## src/rtl/mem_access_ctrl_if.sv

```systemverilog
// Bus bundle between the IF/MEM pipeline requesters, the access controller
// and the MMU. The controller uses the slave view; the environment that
// drives requests and plays the MMU uses the master view.
`timescale 1ns/1ps
interface mem_access_ctrl_if #(
  parameter int XLEN = 32
);
  // fetch port
  logic            if_req;
  logic [XLEN-1:0] if_addr;
  logic            if_done;
  logic [XLEN-1:0] if_rdata;
  logic            if_err;
  logic            if_busy;
  // data port
  logic            mem_req;
  logic            mem_we;
  logic            mem_signed;
  logic [1:0]      mem_width;
  logic [XLEN-1:0] mem_addr;
  logic [XLEN-1:0] mem_wdata;
  logic            mem_done;
  logic [XLEN-1:0] mem_rdata;
  logic            mem_err;
  logic            mem_busy;
  // MMU port
  logic            mmu_mem_ready;
  logic [XLEN-1:0] mmu_data_out;
  logic            mmu_read_enable;
  logic            mmu_write_enable;
  logic            mmu_mem_signed_read;
  logic [1:0]      mmu_mem_data_width;
  logic [XLEN-1:0] mmu_address;
  logic [XLEN-1:0] mmu_data_in;

  modport slave (
    input  if_req, if_addr,
    input  mem_req, mem_we, mem_signed, mem_width, mem_addr, mem_wdata,
    input  mmu_mem_ready, mmu_data_out,
    output if_done, if_rdata, if_err, if_busy,
    output mem_done, mem_rdata, mem_err, mem_busy,
    output mmu_read_enable, mmu_write_enable, mmu_mem_signed_read,
    output mmu_mem_data_width, mmu_address, mmu_data_in
  );

  modport master (
    output if_req, if_addr,
    output mem_req, mem_we, mem_signed, mem_width, mem_addr, mem_wdata,
    output mmu_mem_ready, mmu_data_out,
    input  if_done, if_rdata, if_err, if_busy,
    input  mem_done, mem_rdata, mem_err, mem_busy,
    input  mmu_read_enable, mmu_write_enable, mmu_mem_signed_read,
    input  mmu_mem_data_width, mmu_address, mmu_data_in
  );
endinterface

```

## src/rtl/mem_access_ctrl.sv

```systemverilog
// Arbiter that serialises CPU fetch and data accesses onto the single MMU
// port. MMU controls are registered on grant and held until the MMU
// reports ready (or the optional wait limit expires); each access ends with
// a one-cycle done pulse on the port that issued it.
`timescale 1ns/1ps
module mem_access_ctrl #(
  parameter int XLEN           = 32,
  parameter int DATA_PRIORITY  = 1,
  parameter int TIMEOUT_CYCLES = 0
) (
  input logic              clk,
  input logic              reset_n,
  mem_access_ctrl_if.slave bus
);

  localparam logic [1:0] MMU_WIDTH_WORD = 2'b10;
  // A zero-width counter is illegal, so keep one bit when the timeout is off.
  localparam int CNT_W = (TIMEOUT_CYCLES > 0) ? $clog2(TIMEOUT_CYCLES + 1) : 1;

  typedef enum logic [1:0] {
    ST_IDLE  = 2'd0,
    ST_FETCH = 2'd1,
    ST_DATA  = 2'd2
  } state_e;

  state_e          state_q, state_d;
  logic            prefer_mem_q, prefer_mem_d;
  logic [CNT_W-1:0] wait_cnt_q, wait_cnt_d;

  logic            if_done_q, if_done_d;
  logic            if_err_q, if_err_d;
  logic [XLEN-1:0] if_rdata_q, if_rdata_d;
  logic            mem_done_q, mem_done_d;
  logic            mem_err_q, mem_err_d;
  logic [XLEN-1:0] mem_rdata_q, mem_rdata_d;

  logic            mmu_re_q, mmu_re_d;
  logic            mmu_we_q, mmu_we_d;
  logic            mmu_signed_q, mmu_signed_d;
  logic [1:0]      mmu_width_q, mmu_width_d;
  logic [XLEN-1:0] mmu_addr_q, mmu_addr_d;
  logic [XLEN-1:0] mmu_wdata_q, mmu_wdata_d;

  logic if_elig, mem_elig, grant_if, grant_mem, timeout_hit, finish;

  // Next-state, grant, MMU register loading and completion/timeout handling
  always_comb begin
    state_d      = state_q;
    prefer_mem_d = prefer_mem_q;
    wait_cnt_d   = wait_cnt_q;
    if_done_d    = 1'b0;
    if_err_d     = 1'b0;
    if_rdata_d   = if_rdata_q;
    mem_done_d   = 1'b0;
    mem_err_d    = 1'b0;
    mem_rdata_d  = mem_rdata_q;
    mmu_re_d     = mmu_re_q;
    mmu_we_d     = mmu_we_q;
    mmu_signed_d = mmu_signed_q;
    mmu_width_d  = mmu_width_q;
    mmu_addr_d   = mmu_addr_q;
    mmu_wdata_d  = mmu_wdata_q;
    grant_if     = 1'b0;
    grant_mem    = 1'b0;
    timeout_hit  = 1'b0;

    // A request still high in its own done cycle is the old one, not a new one.
    if_elig  = bus.if_req & ~if_done_q;
    mem_elig = bus.mem_req & ~mem_done_q;

    if (if_elig && mem_elig) begin
      if (DATA_PRIORITY != 0) grant_mem = 1'b1;
      else if (prefer_mem_q)  grant_mem = 1'b1;
      else                    grant_if  = 1'b1;
    end else begin
      grant_if  = if_elig;
      grant_mem = mem_elig;
    end

    // Ready in the same cycle as the limit completes normally.
    if (TIMEOUT_CYCLES > 0)
      timeout_hit = ~bus.mmu_mem_ready &&
                    ((wait_cnt_q + 1'b1) == CNT_W'(TIMEOUT_CYCLES));
    finish = bus.mmu_mem_ready | timeout_hit;

    case (state_q)
      ST_IDLE: begin
        wait_cnt_d = '0;
        if (grant_mem) begin
          state_d      = ST_DATA;
          prefer_mem_d = 1'b0;
          mmu_re_d     = ~bus.mem_we;
          mmu_we_d     = bus.mem_we;
          mmu_signed_d = bus.mem_signed;
          mmu_width_d  = bus.mem_width;
          mmu_addr_d   = bus.mem_addr;
          mmu_wdata_d  = bus.mem_wdata;
        end else if (grant_if) begin
          state_d      = ST_FETCH;
          prefer_mem_d = 1'b1;
          mmu_re_d     = 1'b1;
          mmu_we_d     = 1'b0;
          mmu_signed_d = 1'b0;
          mmu_width_d  = MMU_WIDTH_WORD;
          mmu_addr_d   = bus.if_addr;
          mmu_wdata_d  = '0;
        end
      end
      ST_FETCH: begin
        if (finish) begin
          state_d    = ST_IDLE;
          mmu_re_d   = 1'b0;
          mmu_we_d   = 1'b0;
          if_done_d  = 1'b1;
          if_err_d   = ~bus.mmu_mem_ready;
          if_rdata_d = bus.mmu_mem_ready ? bus.mmu_data_out : '0;
        end else begin
          wait_cnt_d = wait_cnt_q + 1'b1;
        end
      end
      ST_DATA: begin
        if (finish) begin
          state_d     = ST_IDLE;
          mmu_re_d    = 1'b0;
          mmu_we_d    = 1'b0;
          mem_done_d  = 1'b1;
          mem_err_d   = ~bus.mmu_mem_ready;
          mem_rdata_d = bus.mmu_mem_ready ? bus.mmu_data_out : '0;
        end else begin
          wait_cnt_d = wait_cnt_q + 1'b1;
        end
      end
      default: begin
        state_d  = ST_IDLE;
        mmu_re_d = 1'b0;
        mmu_we_d = 1'b0;
      end
    endcase
  end

  // State, arbitration pointer, wait counter and all registered outputs
  always_ff @(posedge clk or negedge reset_n) begin
    if (!reset_n) begin
      state_q      <= ST_IDLE;
      prefer_mem_q <= 1'b0;
      wait_cnt_q   <= '0;
      if_done_q    <= 1'b0;
      if_err_q     <= 1'b0;
      if_rdata_q   <= '0;
      mem_done_q   <= 1'b0;
      mem_err_q    <= 1'b0;
      mem_rdata_q  <= '0;
      mmu_re_q     <= 1'b0;
      mmu_we_q     <= 1'b0;
      mmu_signed_q <= 1'b0;
      mmu_width_q  <= 2'b00;
      mmu_addr_q   <= '0;
      mmu_wdata_q  <= '0;
    end else begin
      state_q      <= state_d;
      prefer_mem_q <= prefer_mem_d;
      wait_cnt_q   <= wait_cnt_d;
      if_done_q    <= if_done_d;
      if_err_q     <= if_err_d;
      if_rdata_q   <= if_rdata_d;
      mem_done_q   <= mem_done_d;
      mem_err_q    <= mem_err_d;
      mem_rdata_q  <= mem_rdata_d;
      mmu_re_q     <= mmu_re_d;
      mmu_we_q     <= mmu_we_d;
      mmu_signed_q <= mmu_signed_d;
      mmu_width_q  <= mmu_width_d;
      mmu_addr_q   <= mmu_addr_d;
      mmu_wdata_q  <= mmu_wdata_d;
    end
  end

  assign bus.if_done             = if_done_q;
  assign bus.if_err              = if_err_q;
  assign bus.if_rdata            = if_rdata_q;
  assign bus.mem_done            = mem_done_q;
  assign bus.mem_err             = mem_err_q;
  assign bus.mem_rdata           = mem_rdata_q;
  assign bus.mmu_read_enable     = mmu_re_q;
  assign bus.mmu_write_enable    = mmu_we_q;
  assign bus.mmu_mem_signed_read = mmu_signed_q;
  assign bus.mmu_mem_data_width  = mmu_width_q;
  assign bus.mmu_address         = mmu_addr_q;
  assign bus.mmu_data_in         = mmu_wdata_q;
  // Busy drops in the done cycle so the hazard unit can release the stage.
  assign bus.if_busy  = (bus.if_req  | (state_q == ST_FETCH)) & ~if_done_q;
  assign bus.mem_busy = (bus.mem_req | (state_q == ST_DATA))  & ~mem_done_q;

endmodule
```

## src/flat_wrapper.sv

```systemverilog
// flat-port wrapper written by rule: the top's interface ports become plain ports
module mem_access_ctrl_flat 
#(
  parameter int XLEN           = 32,
  parameter int DATA_PRIORITY  = 1,
  parameter int TIMEOUT_CYCLES = 0
)
  (clk, reset_n, bus_if_req, bus_if_addr, bus_mem_req, bus_mem_we, bus_mem_signed, bus_mem_width, bus_mem_addr, bus_mem_wdata, bus_mmu_mem_ready, bus_mmu_data_out, bus_if_done, bus_if_rdata, bus_if_err, bus_if_busy, bus_mem_done, bus_mem_rdata, bus_mem_err, bus_mem_busy, bus_mmu_read_enable, bus_mmu_write_enable, bus_mmu_mem_signed_read, bus_mmu_mem_data_width, bus_mmu_address, bus_mmu_data_in);
  mem_access_ctrl_if #(.XLEN(XLEN)) bus_i ();
  input logic clk;
  input logic reset_n;
  input wire logic [$bits(bus_i.if_req)-1:0] bus_if_req;
  input wire logic [$bits(bus_i.if_addr)-1:0] bus_if_addr;
  input wire logic [$bits(bus_i.mem_req)-1:0] bus_mem_req;
  input wire logic [$bits(bus_i.mem_we)-1:0] bus_mem_we;
  input wire logic [$bits(bus_i.mem_signed)-1:0] bus_mem_signed;
  input wire logic [$bits(bus_i.mem_width)-1:0] bus_mem_width;
  input wire logic [$bits(bus_i.mem_addr)-1:0] bus_mem_addr;
  input wire logic [$bits(bus_i.mem_wdata)-1:0] bus_mem_wdata;
  input wire logic [$bits(bus_i.mmu_mem_ready)-1:0] bus_mmu_mem_ready;
  input wire logic [$bits(bus_i.mmu_data_out)-1:0] bus_mmu_data_out;
  output wire logic [$bits(bus_i.if_done)-1:0] bus_if_done;
  output wire logic [$bits(bus_i.if_rdata)-1:0] bus_if_rdata;
  output wire logic [$bits(bus_i.if_err)-1:0] bus_if_err;
  output wire logic [$bits(bus_i.if_busy)-1:0] bus_if_busy;
  output wire logic [$bits(bus_i.mem_done)-1:0] bus_mem_done;
  output wire logic [$bits(bus_i.mem_rdata)-1:0] bus_mem_rdata;
  output wire logic [$bits(bus_i.mem_err)-1:0] bus_mem_err;
  output wire logic [$bits(bus_i.mem_busy)-1:0] bus_mem_busy;
  output wire logic [$bits(bus_i.mmu_read_enable)-1:0] bus_mmu_read_enable;
  output wire logic [$bits(bus_i.mmu_write_enable)-1:0] bus_mmu_write_enable;
  output wire logic [$bits(bus_i.mmu_mem_signed_read)-1:0] bus_mmu_mem_signed_read;
  output wire logic [$bits(bus_i.mmu_mem_data_width)-1:0] bus_mmu_mem_data_width;
  output wire logic [$bits(bus_i.mmu_address)-1:0] bus_mmu_address;
  output wire logic [$bits(bus_i.mmu_data_in)-1:0] bus_mmu_data_in;
  assign bus_i.if_req = bus_if_req;
  assign bus_i.if_addr = bus_if_addr;
  assign bus_i.mem_req = bus_mem_req;
  assign bus_i.mem_we = bus_mem_we;
  assign bus_i.mem_signed = bus_mem_signed;
  assign bus_i.mem_width = bus_mem_width;
  assign bus_i.mem_addr = bus_mem_addr;
  assign bus_i.mem_wdata = bus_mem_wdata;
  assign bus_i.mmu_mem_ready = bus_mmu_mem_ready;
  assign bus_i.mmu_data_out = bus_mmu_data_out;
  assign bus_if_done = bus_i.if_done;
  assign bus_if_rdata = bus_i.if_rdata;
  assign bus_if_err = bus_i.if_err;
  assign bus_if_busy = bus_i.if_busy;
  assign bus_mem_done = bus_i.mem_done;
  assign bus_mem_rdata = bus_i.mem_rdata;
  assign bus_mem_err = bus_i.mem_err;
  assign bus_mem_busy = bus_i.mem_busy;
  assign bus_mmu_read_enable = bus_i.mmu_read_enable;
  assign bus_mmu_write_enable = bus_i.mmu_write_enable;
  assign bus_mmu_mem_signed_read = bus_i.mmu_mem_signed_read;
  assign bus_mmu_mem_data_width = bus_i.mmu_mem_data_width;
  assign bus_mmu_address = bus_i.mmu_address;
  assign bus_mmu_data_in = bus_i.mmu_data_in;
  mem_access_ctrl #(.XLEN(XLEN), .DATA_PRIORITY(DATA_PRIORITY), .TIMEOUT_CYCLES(TIMEOUT_CYCLES)) u_core (.clk(clk), .reset_n(reset_n), .bus(bus_i));
endmodule
```

## config.mk

```make
export PLATFORM = ihp-sg13g2
export DESIGN_NAME = mem_access_ctrl_flat
export DESIGN_NICKNAME = d
export VERILOG_FILES = /design/src/rtl/mem_access_ctrl_if.sv /design/src/rtl/mem_access_ctrl.sv /design/src/flat_wrapper.sv
export SDC_FILE = /design/constraint.sdc
export NUM_CORES = 1
export LEC_CHECK = 0
export ABC_AREA = 0
export ABC_CLOCK_PERIOD_IN_PS = 2700
export BUFFER_PORTS_ARGS = -buffer_cell sg13g2_buf_2
export CAP_MARGIN = 20
export CORE_AREA = 30 30 192 195
export DETAILED_ROUTE_END_ITERATION = 10
export DIE_AREA = 0 0 222 225
export PLACE_DENSITY = 0.74
export SLEW_MARGIN = 10
export SYNTH_ARGS = -nofsm -noshare
export SYNTH_HDL_FRONTEND = slang
export SYNTH_SLANG_ARGS = --single-unit
```

## constraint.sdc

```tcl
create_clock -name clk -period 2.7 [get_ports clk]
set_input_delay 0.135 -clock clk [delete_from_list [all_inputs] [get_ports clk]]
set_output_delay 0.135 -clock clk [all_outputs]
set_load 0.01 [all_outputs]
```

==> summary.txt, run 1 <==
Layout
  – FF/Latch Area: 6710 sq um
  – Area growth, synth to finish: 48.6%
  – Finished Cell Area: 15800 sq um
  – Filler Cell Count: around 1200
  – Share of cells above drive strength 1: 0.378
  – Diode count: 0
  – NumNets Final: 994
  – Commonest non-fill, non-tap cells in the layout: buf_2 (276), dfrbpq_1 (137), mux2_1 (129)
  – Area of the multi-input gates: 3210 sq um
  – Commonest non-fill, non-tap cell in the layout: buf_2

STA
  – Pins over their slew limit: 0
  – Max Clk Rate: 657 MHz
  – Worst-margin pin slew: 545 ps
  – Final hold viol count: 0
  – Setup TNS: 0 ps
  – Max-fanout violation count: 1
  – Unrepaired setup endpoints after global routing: false
  – Relative slew slack: 0.783
  – Final Setup Violations: 0
  – Final Skew: 9.93 ps
  – Final Cycle Share: 0.563
  – Tmin final: 1520 ps

Die
  – Die ar.: 50000 sq um
  – I/O pins: roughly 280
  – Core ar.: ~26000 sq um
  – Num tapcells: 0
  – Cell Rows: 43
  – Die Height: 225 um
  – Initial cell density of the core: 0.404
  – Die X: approximately 220 um

CTS
  – TritonCTS clock tree: built
  – Worst-Skew Late Latency: roughly 370 ps
  – Reg clk slew, reported paths: 30 ps
  – Post-CTS Setup Repair Bufs: 0
  – CTS Hold Buffers Added: 69
  – CTS Sinks: 137
  – Root Buffer Master: buf_8
  – PostCTS Resize Cnt: 0
  – H-tree levels: 5
  – Clock Tree Buf Depth: 3
  – CTS Buf Count: roughly 50

Synth
  – Ranking of synthesized cells by area: dfrbpq_1 (63%), mux2_1 (22%), nand3_1 (3.2%), o21ai_1 (3.2%), inv_1 (2.1%)
  – Synth cell types: 22
  – Synth area leader: dfrbpq_1
  – Synthesis Warnings: 1
  – Syn_area_per_cell: 24.5 sq um
  – Syn Inst Count: 433
  – #FFs+latches synth: 137
  – Share of the synthesized area in the top cell type: 0.632
  – Synthesized cell area: 10600 sq um
  – Sequential share of the synthesized area: 0.632

GRT
  – Vias in the first global route: ~5300
  – Final global-route overflow total: 0
  – Largest net degree at the start of global routing: 17
  – Initial antenna violation count: 0
  – First-pass GRT wire length: 43800 um
  – All-Layer GR Usage: 0.0804

Critical path
  – CP Launch Type: flop
  – Max Fanout on Critical Path: 8
  – Critical Path RT: 2950 ps
  – CP Capture Type: flop
  – Critical path class: reg2reg
  – Worst Path Arrival: 1770 ps

Drt
  – Detailed Route Iter0 Violations: ~240
  – DRC: 0
  – Antenna Violating Nets Remaining: 0
  – Vias: 4925
  – Routed wire length: 30700 um
  – DRT Pass-1 Iters: 6
  – Vias per inst: 5.70
  – Wire length per cell: 35.6 um

Power and ir drop
  – Static Leak: 818 nW
  – VDD IR max: 0.00351 V
  – Pwr dens: 594 nW/um^2

Run status
  – Failing checks: max-fanout violations
  – Status: finished with violations

Placed design
  – DP Area: ~13000 sq um
  – # port buffers: ~270
  – DP HPWL: 24200 um
  – RD Place Congestion: around 0.61

Run
  – MaxCap Viol Count: 0

Hold path
  – Worst Hold Class: in2reg
## metal layers
metal	GRT usage	wire, um	vias to the layer above
Metal3	0.127	13400	128
Metal4	0.00361	1150	0
Metal1	-	-	2456
Metal5	0	0	-
Metal2	0.198	16200	2341
## worst paths after layout
kind / slack [ps] / start / depth (start not counted) / end
worst min register to register: 300 / u_core.bus.mmu_data_in[24] / 2 / u_core.bus.mmu_data_in[24]
min in group asynchronous: 370 / reset_n / 2 / u_core.bus.mem_rdata[22]
worst min-delay path: 40 / bus_mem_addr[20] / 3 / u_core.bus.mmu_address[20]
worst max-delay path: 1180 / u_core.state_q[1] / 4 / u_core.bus.mem_rdata[4]
max in group asynchronous: 1550 / reset_n / 5 / u_core.bus.mmu_data_in[26]
worst max register to register: 1180 / u_core.state_q[1] / 4 / u_core.bus.mem_rdata[4]
## worst max-delay path, cell delays in order (launching register included)
cell and delay (ps):
dfrbpq_1 250, nand3_1 490, buf_2 260, buf_1 220
mux2_1 190
## report_power, final
| group | internal, W | switching (W) |
|---|---|---|
| sequential | 0.00408 | 0.000347 |
| combinational | 0.00129 | 0.00115 |
| clock | 0.00176 | 0.000730 |
## cell families after synthesis
kind of cell,count (synthesis),share of synthesized area
flops,137,0.632
buf+inv,71,0.0646
other cells,1,0.000684
mux,129,0.221
compound gates,42,0.0374
simple gates,53,0.0443
## sequential cells by signal, summed over array words and instances (netlist names)
| register | flops |
|---|---|
| u_core.bus.mmu_address | 32 |
| u_core.bus.mmu_write_enable | 1 |
| u_core.bus.mem_rdata | 32 |
| u_core.bus.mmu_mem_signed_read | 1 |
| u_core.state_q | 2 |
| u_core.bus.if_done | 1 |
| u_core.bus.mmu_read_enable | 1 |
| u_core.bus.if_rdata | 32 |
| u_core.bus.mem_done | 1 |
| u_core.bus.mmu_mem_data_width | 2 |
| u_core.bus.mmu_data_in | 32 |
## stage by stage
stage | utilization | hold slack [ps] | worst slack (ps) | power, W | instances
global placement | 0.497 | 286 | 1200 | 0.00675 | 736
floorplan | - | 220 | 1710 | 0.00573 | 434
global route | 0.600 | 11.1 | 1050 | 0.00977 | 864
detailed placement | 0.497 | 290 | 1140 | 0.00682 | 736
CTS | 0.599 | 2.30 | 1150 | 0.00941 | 863
finish | 0.600 | 38.9 | 1180 | 0.00936 | 864
## layout make-up
cell class              instances  share of cell area
clock buffers                  49              0.0954
clock inverters                 9             0.00311
inverters                      40              0.0138
multi-input cells             224               0.203
flip-flops and latches        137               0.426
tie cells                       2            0.000920
repair buffers                403               0.258
## synth_stat cells
| library cell | count |
|---|---|
| a21oi_2 | 1 |
| buf_4 | 3 |
| tielo | 1 |
| nand2_1 | 3 |
| or2_1 | 2 |
| buf_2 | 14 |
| a22oi_1 | 1 |
| mux2_1 | 129 |
| buf_16 | 3 |
| a221oi_1 | 1 |
| nor2_1 | 5 |
| nand3_1 | 37 |
| buf_1 | 6 |
| nand2b_1 | 3 |
| dfrbpq_1 | 137 |
| o21ai_1 | 37 |
| a21oi_1 | 1 |
| inv_1 | 40 |
| and3_1 | 1 |
| buf_8 | 5 |
| nor2b_1 | 2 |
| a21o_1 | 1 |
(Power assumes the default switching activity.)
==> inputs of run 2 (changes only) <==
--- a/config.mk
+++ b/config.mk
@@ -5,14 +5,14 @@
 export SDC_FILE = /design/constraint.sdc
 export NUM_CORES = 1
 export LEC_CHECK = 0
-export ABC_AREA = 0
-export ABC_CLOCK_PERIOD_IN_PS = 2700
+export ABC_AREA = 1
+export ABC_CLOCK_PERIOD_IN_PS = 1400
 export BUFFER_PORTS_ARGS = -buffer_cell sg13g2_buf_2
 export CAP_MARGIN = 20
-export CORE_AREA = 30 30 192 195
+export CORE_AREA = 30 30 193 196
 export DETAILED_ROUTE_END_ITERATION = 10
-export DIE_AREA = 0 0 222 225
-export PLACE_DENSITY = 0.74
+export DIE_AREA = 0 0 223 226
+export PLACE_DENSITY = 0.73
 export SLEW_MARGIN = 10
 export SYNTH_ARGS = -nofsm -noshare
 export SYNTH_HDL_FRONTEND = slang
==> constraint.sdc (replaced) <==
create_clock -name clk -period 1.4 [get_ports clk]
set_input_delay 0.07 -clock clk [delete_from_list [all_inputs] [get_ports clk]]
set_output_delay 0.07 -clock clk [all_outputs]
set_load 0.01 [all_outputs]
==> run 2 against run 1 <==
The flow still finishes with violations (max-fanout violations). Setup slack worse by 1100 ps. Critical path depth increased by 4. Combinational power is 91% higher. Critical endpoint is now u_core.bus.mmu_address[21]. Largest power group unchanged.
==> summary.txt, run 2 <==
Layout
  – Area growth, synth to finish: 59.2%
  – Filler Cell Count: 1226
  – Fin cells: between 1000 and 1500
  – Diode count: 0
  – Commonest non-fill, non-tap cells in the layout: buf_2 (286), o21ai_1 (165), nand2_1 (143)
  – Commonest non-fill, non-tap cell in the layout: buf_2
  – Utilization after layout: 0.640
  – Share of cells above drive strength 1: 0.309
  – Finished Cell Area: 16900 sq um
  – NumNets Final: 1245

Hold path
  – Worst Hold Class: in2reg

Critical path
  – CP Launch Type: flop
  – Worst Path Arrival: 1570 ps
  – Critical Path RT: 1630 ps
  – CP Capture Type: flop
  – Critical path class: reg2reg
  – Max Fanout on Critical Path: 6

Die
  – Num tapcells: 0
  – Cell Rows: 43
  – I/O pins: around 280
  – Core ar.: 26400 sq um
  – Die X: 223 um
  – Die Height: 226 um
  – Die ar.: roughly 50000 sq um
  – Initial cell density of the core: 0.402

Synth
  – Primary FF master, synth: dfrbpq_1
  – Largest family of logic cells by synthesized area: compound AO/OA/AOI/OAI gates
  – Sequential share of the synthesized area: 0.631
  – Synth area leader: dfrbpq_1
  – Share of the synthesized area in the top cell type: 0.631
  – Compound-cell area share of the yosys netlist: 0.143
  – Synthesis Warnings: 1
  – XOR/XNOR Fraction of Synth Area: 0
  – Synthesized cell area: between 10000 and 15000 sq um
  – Top post-synthesis cells by count: o21ai_1 (165), nand2_1 (143), dfrbpq_1 (137)
  – Multiplexer share of the synthesized area: 0
  – Most frequent cell after synthesis: o21ai_1
  – Simple-Gate Fraction of Synth Area: 0.132
  – Syn_area_per_cell: between 15 and 20 sq um
  – Ranking of synthesized cells by area: dfrbpq_1 (63%), o21ai_1 (14%), nand2_1 (9.8%), inv_1 (3.9%), nand2b_1 (2.8%)
  – Synth cell types: 19
  – Syn Inst Count: 606
  – #FFs+latches synth: 137

CTS
  – Reg clk slew, reported paths: 30 ps
  – H-tree levels: 5
  – CTS Sinks: 137
  – Worst-Skew Late Latency: around 370 ps
  – TritonCTS clock tree: built
  – Post-CTS Setup Repair Bufs: 0
  – Root Buffer Master: buf_8
  – Clock Tree Buf Depth: 3
  – CTS Buf Count: 49

Power and ir drop
  – Pwr dens: 1070 nW/um^2
  – Sw frac: 0.262
  – Power Internal: 0.0133 W
  – Gate power share: 0.258
  – Reg power frac: 0.474
  – Static Leak: 773 nW
  – Switching power total: 0.00474 W
  – Clock power frac: 0.268
  – Total power: 0.0181 W
  – VDD IR max: 0.0194 V

Run status
  – Status: finished with violations
  – Failing checks: max-fanout violations

Drt
  – DRT Pass-1 Iters: 4
  – DRC: 0
  – Metal4 Routed Length: between 1000 and 1500 um
  – Wire length per cell: 32.0 um
  – Vias per inst: 5.41
  – Detailed Route Iter0 Violations: 329
  – Antenna Violating Nets Remaining: 0
  – Routed wire length: 35700 um
  – Vias: 6033
  – Metal3 Wirelength: 16400 um
  – Wl on Metal2: 18000 um

STA
  – Worst-margin pin slew: 248 ps
  – Unrepaired setup endpoints after global routing: false
  – Final Setup Violations: 0
  – Final Skew: roughly 4.6 ps
  – Max Clk Rate: about 750 MHz
  – Setup TNS: 0 ps
  – Relative slew slack: 0.901
  – Pins over their slew limit: 0
  – Final Cycle Share: 0.956
  – Max-fanout violation count: 1
  – Final hold viol count: 0
  – Tmin final: 1340 ps

Placed design
  – DP Area: 13200 sq um
  – Placed cell count: 925
  – DP HPWL: about 25000 um
  – RD Place Congestion: 0.628
  – # port buffers: about 270

GRT
  – Largest net degree at the start of global routing: 17
  – All-Layer GR Usage: 0.0910
  – First-pass GRT wire length: 49800 um
  – Initial antenna violation count: 0
  – Final global-route overflow total: 0
  – Vias in the first global route: 6184

Run
  – MaxCap Viol Count: 0
==> run 2: repair_timing <==
| item | 4_1_cts | 5_1_grt |
|---|---|---|
| hold buffers | 132 | 0 |
| hold endpoints to repair | 135 | 0 |
| resized for setup | 0 | 5 |
| endpoints found under the setup margin | 0 | 12 |
==> run 2: worst paths after layout <==
kind | startpoint | to | slack, ps | cells past startpoint
worst max-delay path | u_core.bus.mem_done | u_core.bus.mmu_address[21] | 60 | 8
worst min-delay path | bus_if_addr[17] | u_core.bus.mmu_address[17] | 30 | 4
worst max register to register | u_core.bus.mem_done | u_core.bus.mmu_address[21] | 60 | 8
worst min register to register | u_core.bus.mmu_data_in[24] | u_core.bus.mmu_data_in[24] | 280 | 2
max in group asynchronous | reset_n | u_core.bus.mmu_address[14] | 920 | 3
min in group asynchronous | reset_n | u_core.bus.mem_rdata[21] | 80 | 2
==> run 2: logic make-up after synthesis <==
group,after synthesis
simple gates,183
compound gates,168
flops,137
buf+inv,117
other cells,1
==> run 2: power groups by stage <==
stage	sequential, W	clock [W]	combinational, W
floorplan	0.00881	0	0.00183
global placement	0.00852	0	0.00420
detailed placement	0.00854	0	0.00430
CTS	0.00853	0.00488	0.00458
global route	0.00869	0.00509	0.00512
finish	0.00856	0.00485	0.00466
==> run 2: metal layers <==
layer   track usage  vias to the layer above  share of wire
Metal2        0.219                     2845           0.50
Metal4      0.00498                        2          0.037
Metal5            0                        -              0
Metal1            -                     3045              -
Metal3        0.147                      141           0.46
==> run 2: metrics by stage <==
stage | setup WS, ps | hold WS, ps
global route | 1.68 | 24.7
detailed placement | 243 | 247
CTS | 78.7 | 0.575
finish | 61.0 | 33.6
floorplan | 542 | 151
global placement | 281 | 245
==> run 2: area by class of cell <==
type / count / area (sq um) / area share
Sequential cell: 137 / 6710 / 0.396
Inverter: 79 / 437 / 0.0258
Tie cell: 2 / 14.5 / 0.000857
Clock buffer: 49 / 1500 / 0.0888
Multi-Input combinational cell: 351 / 2930 / 0.173
Clock inverter: 9 / 49.0 / 0.00289
Timing Repair Buffer: 488 / 5290 / 0.312
==> run 2: worst max-delay path: stages, from the launching register on <==
cell and delay [ps]:
dfrbpq_1 190, inv_2 30, nand2_2 90, buf_2 130
buf_1 130, nand2b_1 80, o21ai_1 50, dlygate4sd3_1 390
o21ai_1 100
==> inputs of run 3 (changes only) <==
--- a/config.mk
+++ b/config.mk
@@ -7,7 +7,7 @@
 export LEC_CHECK = 0
 export ABC_AREA = 1
 export ABC_CLOCK_PERIOD_IN_PS = 1400
-export BUFFER_PORTS_ARGS = -buffer_cell sg13g2_buf_2
+export BUFFER_PORTS_ARGS = -buffer_cell sg13g2_buf_1
 export CAP_MARGIN = 20
 export CORE_AREA = 30 30 193 196
 export DETAILED_ROUTE_END_ITERATION = 10
==> run 3 against run 2 <==
The flow still finishes with violations (max-fanout violations). Worst hold slack got worse by 18 ps. Critical path depth did not move. Final area decreased by 2.3%. Sequential share of layout area is 0.93 points higher. Clock power is essentially flat. Critical endpoint is now u_core.bus.mmu_address[11].
==> summary.txt, run 3 (same netlist as run 2, synthesis figures left out) <==
STA
  – Final Setup Violations: 0
  – Max Clk Rate: 742 MHz
  – Relative slew slack: 0.901
  – Pins over their slew limit: 0
  – Final hold viol count: 0
  – Final Skew: between 6 and 7 ps
  – Worst-margin pin slew: approximately 250 ps
  – Final Cycle Share: 0.963
  – Setup TNS: 0 ps
  – Max-fanout violation count: 1
  – Tmin final: 1350 ps
  – Worst hold margin: around 15 ps
  – Unrepaired setup endpoints after global routing: true

Power and ir drop
  – VDD IR max: 0.0137 V
  – Clock power frac: 0.274
  – Pwr dens: 1060 nW/um^2
  – Sw frac: 0.263
  – Reg power frac: 0.485
  – Static Leak: a little under 800 nW
  – Total power: 0.0176 W
  – Power Internal: approximately 0.013 W
  – Gate power share: 0.242
  – Switching power total: roughly 0.0046 W

Layout
  – Utilization after layout: 0.626
  – Commonest non-fill, non-tap cell in the layout: buf_1
  – Area growth, synth to finish: 55.6%
  – NumNets Final: 1255
  – Fin cells: about 1100
  – Diode count: 0
  – Commonest non-fill, non-tap cells in the layout: buf_1 (346), o21ai_1 (165), nand2_1 (143)
  – Share of cells above drive strength 1: 0.0684

Die
  – Die Height: 226 um
  – Num tapcells: 0
  – Initial cell density of the core: 0.402
  – Die ar.: 50400 sq um
  – I/O pins: 276
  – Cell Rows: 43
  – Die X: ~220 um
  – Core ar.: 26400 sq um

CTS
  – Worst-Skew Late Latency: between 300 and 400 ps
  – CTS Sinks: 137
  – H-tree levels: 5
  – CTS Buf Count: 49
  – TritonCTS clock tree: built
  – Reg clk slew, reported paths: around 30 ps
  – Root Buffer Master: buf_8
  – Clock Tree Buf Depth: 3

GRT
  – Vias in the first global route: roughly 6100
  – Initial antenna violation count: 0
  – Final global-route overflow total: 0
  – All-Layer GR Usage: 0.0878
  – Largest net degree at the start of global routing: 17
  – First-pass GRT wire length: 48200 um

Run status
  – Status: finished with violations
  – Failing checks: max-fanout violations

Placed design
  – Placed cell count: 934
  – DP HPWL: 24000 um
  – RD Place Congestion: about 0.6
  – # port buffers: 273

Drt
  – Wire length per cell: 30.5 um
  – Vias per inst: 5.39
  – Detailed Route Iter0 Violations: 278
  – DRC: 0
  – Antenna Violating Nets Remaining: 0
  – DRT Pass-1 Iters: 5
  – Vias: 6062
  – Routed wire length: between 30000 and 40000 um

Critical path
  – Critical path's largest stage delay: 400 ps
  – Worst Path Arrival: between 1500 and 2000 ps
  – Critical Path RT: between 1500 and 2000 ps
  – Max Fanout on Critical Path: 7
  – Worst-path cell chain: inv_2 -> nand2_2 -> buf_8 -> buf_1 -> nand2b_1 -> o21ai_1 -> dlygate4sd3_1 -> o21ai_1
  – Worst path most repeated cell: o21ai_1
  – Slowest cell on crit path: dlygate4sd3_1
  – Critical path class: reg2reg
  – CP Capture Type: flop
  – Crit path buf inv count: 4
  – CP Launch Type: flop
  – Family with the most delay on the worst path: buffers and inverters

Run
  – MaxCap Viol Count: 0

Hold path
  – Worst Hold Class: in2reg
## run 3: cell count changes in the layout (fill, tap and decap cells not counted)
cell / change
buf_2: -271
buf_8: +3
dlygate4sd3_1: -2
buf_1: +280
## run 3: final timing paths
kind | startpoint | endpoint | slack (ps) | depth (start not counted)
setup / recovery | u_core.bus.mem_done | u_core.bus.mmu_address[11] | 50 | 8
hold / removal | bus_if_addr[4] | u_core.bus.mmu_address[4] | 20 | 4
setup reg to reg | u_core.bus.mem_done | u_core.bus.mmu_address[11] | 50 | 8
hold reg to reg | u_core.bus.mem_rdata[23] | u_core.bus.mem_rdata[23] | 280 | 2
max in group asynchronous | reset_n | u_core.bus.mem_rdata[3] | 800 | 4
min in group asynchronous | reset_n | u_core.bus.mem_rdata[6] | 220 | 2
## run 3: worst register-to-register path: stages (launching register included)
cell,delay [ps]
dfrbpq_1,190
inv_2,30
nand2_2,120
buf_8,120
buf_1,110
nand2b_1,70
o21ai_1,60
dlygate4sd3_1,400
o21ai_1,100
## run 3: what timing repair did
action,CTS,global route
hold endpoints to repair,133,0
setup buffers,0,3
gates resized for setup,0,10
hold buffers,133,0
setup endpoints to repair,0,18
## run 3: cell type report
class	count	area, sq um
clock buffer	49	1500
clock inverter	9	49.0
fill	1223	9900
inverter	79	437
multi-input combinational	351	2930
sequential	137	6710
tie	2	14.5
timing repair buffer	498	4900
## run 3: layer usage
metal	wire (um)	up-vias	track usage
Metal1	-	3064	-
Metal4	975	2	0.00146
Metal2	17400	2830	0.212
Metal5	42	-	0
Metal3	15900	166	0.144
## run 3: through the flow
step                setup WS [ps]  area (sq um)
CTS                          32.4         16500
global route                -56.3         16500
floorplan                     542         10600
detailed placement            207         12800
global placement              267         12800
finish                       52.2         16500
## run 3: power by group through the flow
stage | Clock [W] | Combinational (W) | Sequential [W]
2_1_floorplan | 0 | 0.00183 | 0.00881
3_3_place_gp | 0 | 0.00381 | 0.00851
3_5_place_dp | 0 | 0.00388 | 0.00854
4_1_cts | 0.00484 | 0.00419 | 0.00851
5_1_grt | 0.00505 | 0.00474 | 0.00866
6_report | 0.00482 | 0.00425 | 0.00853
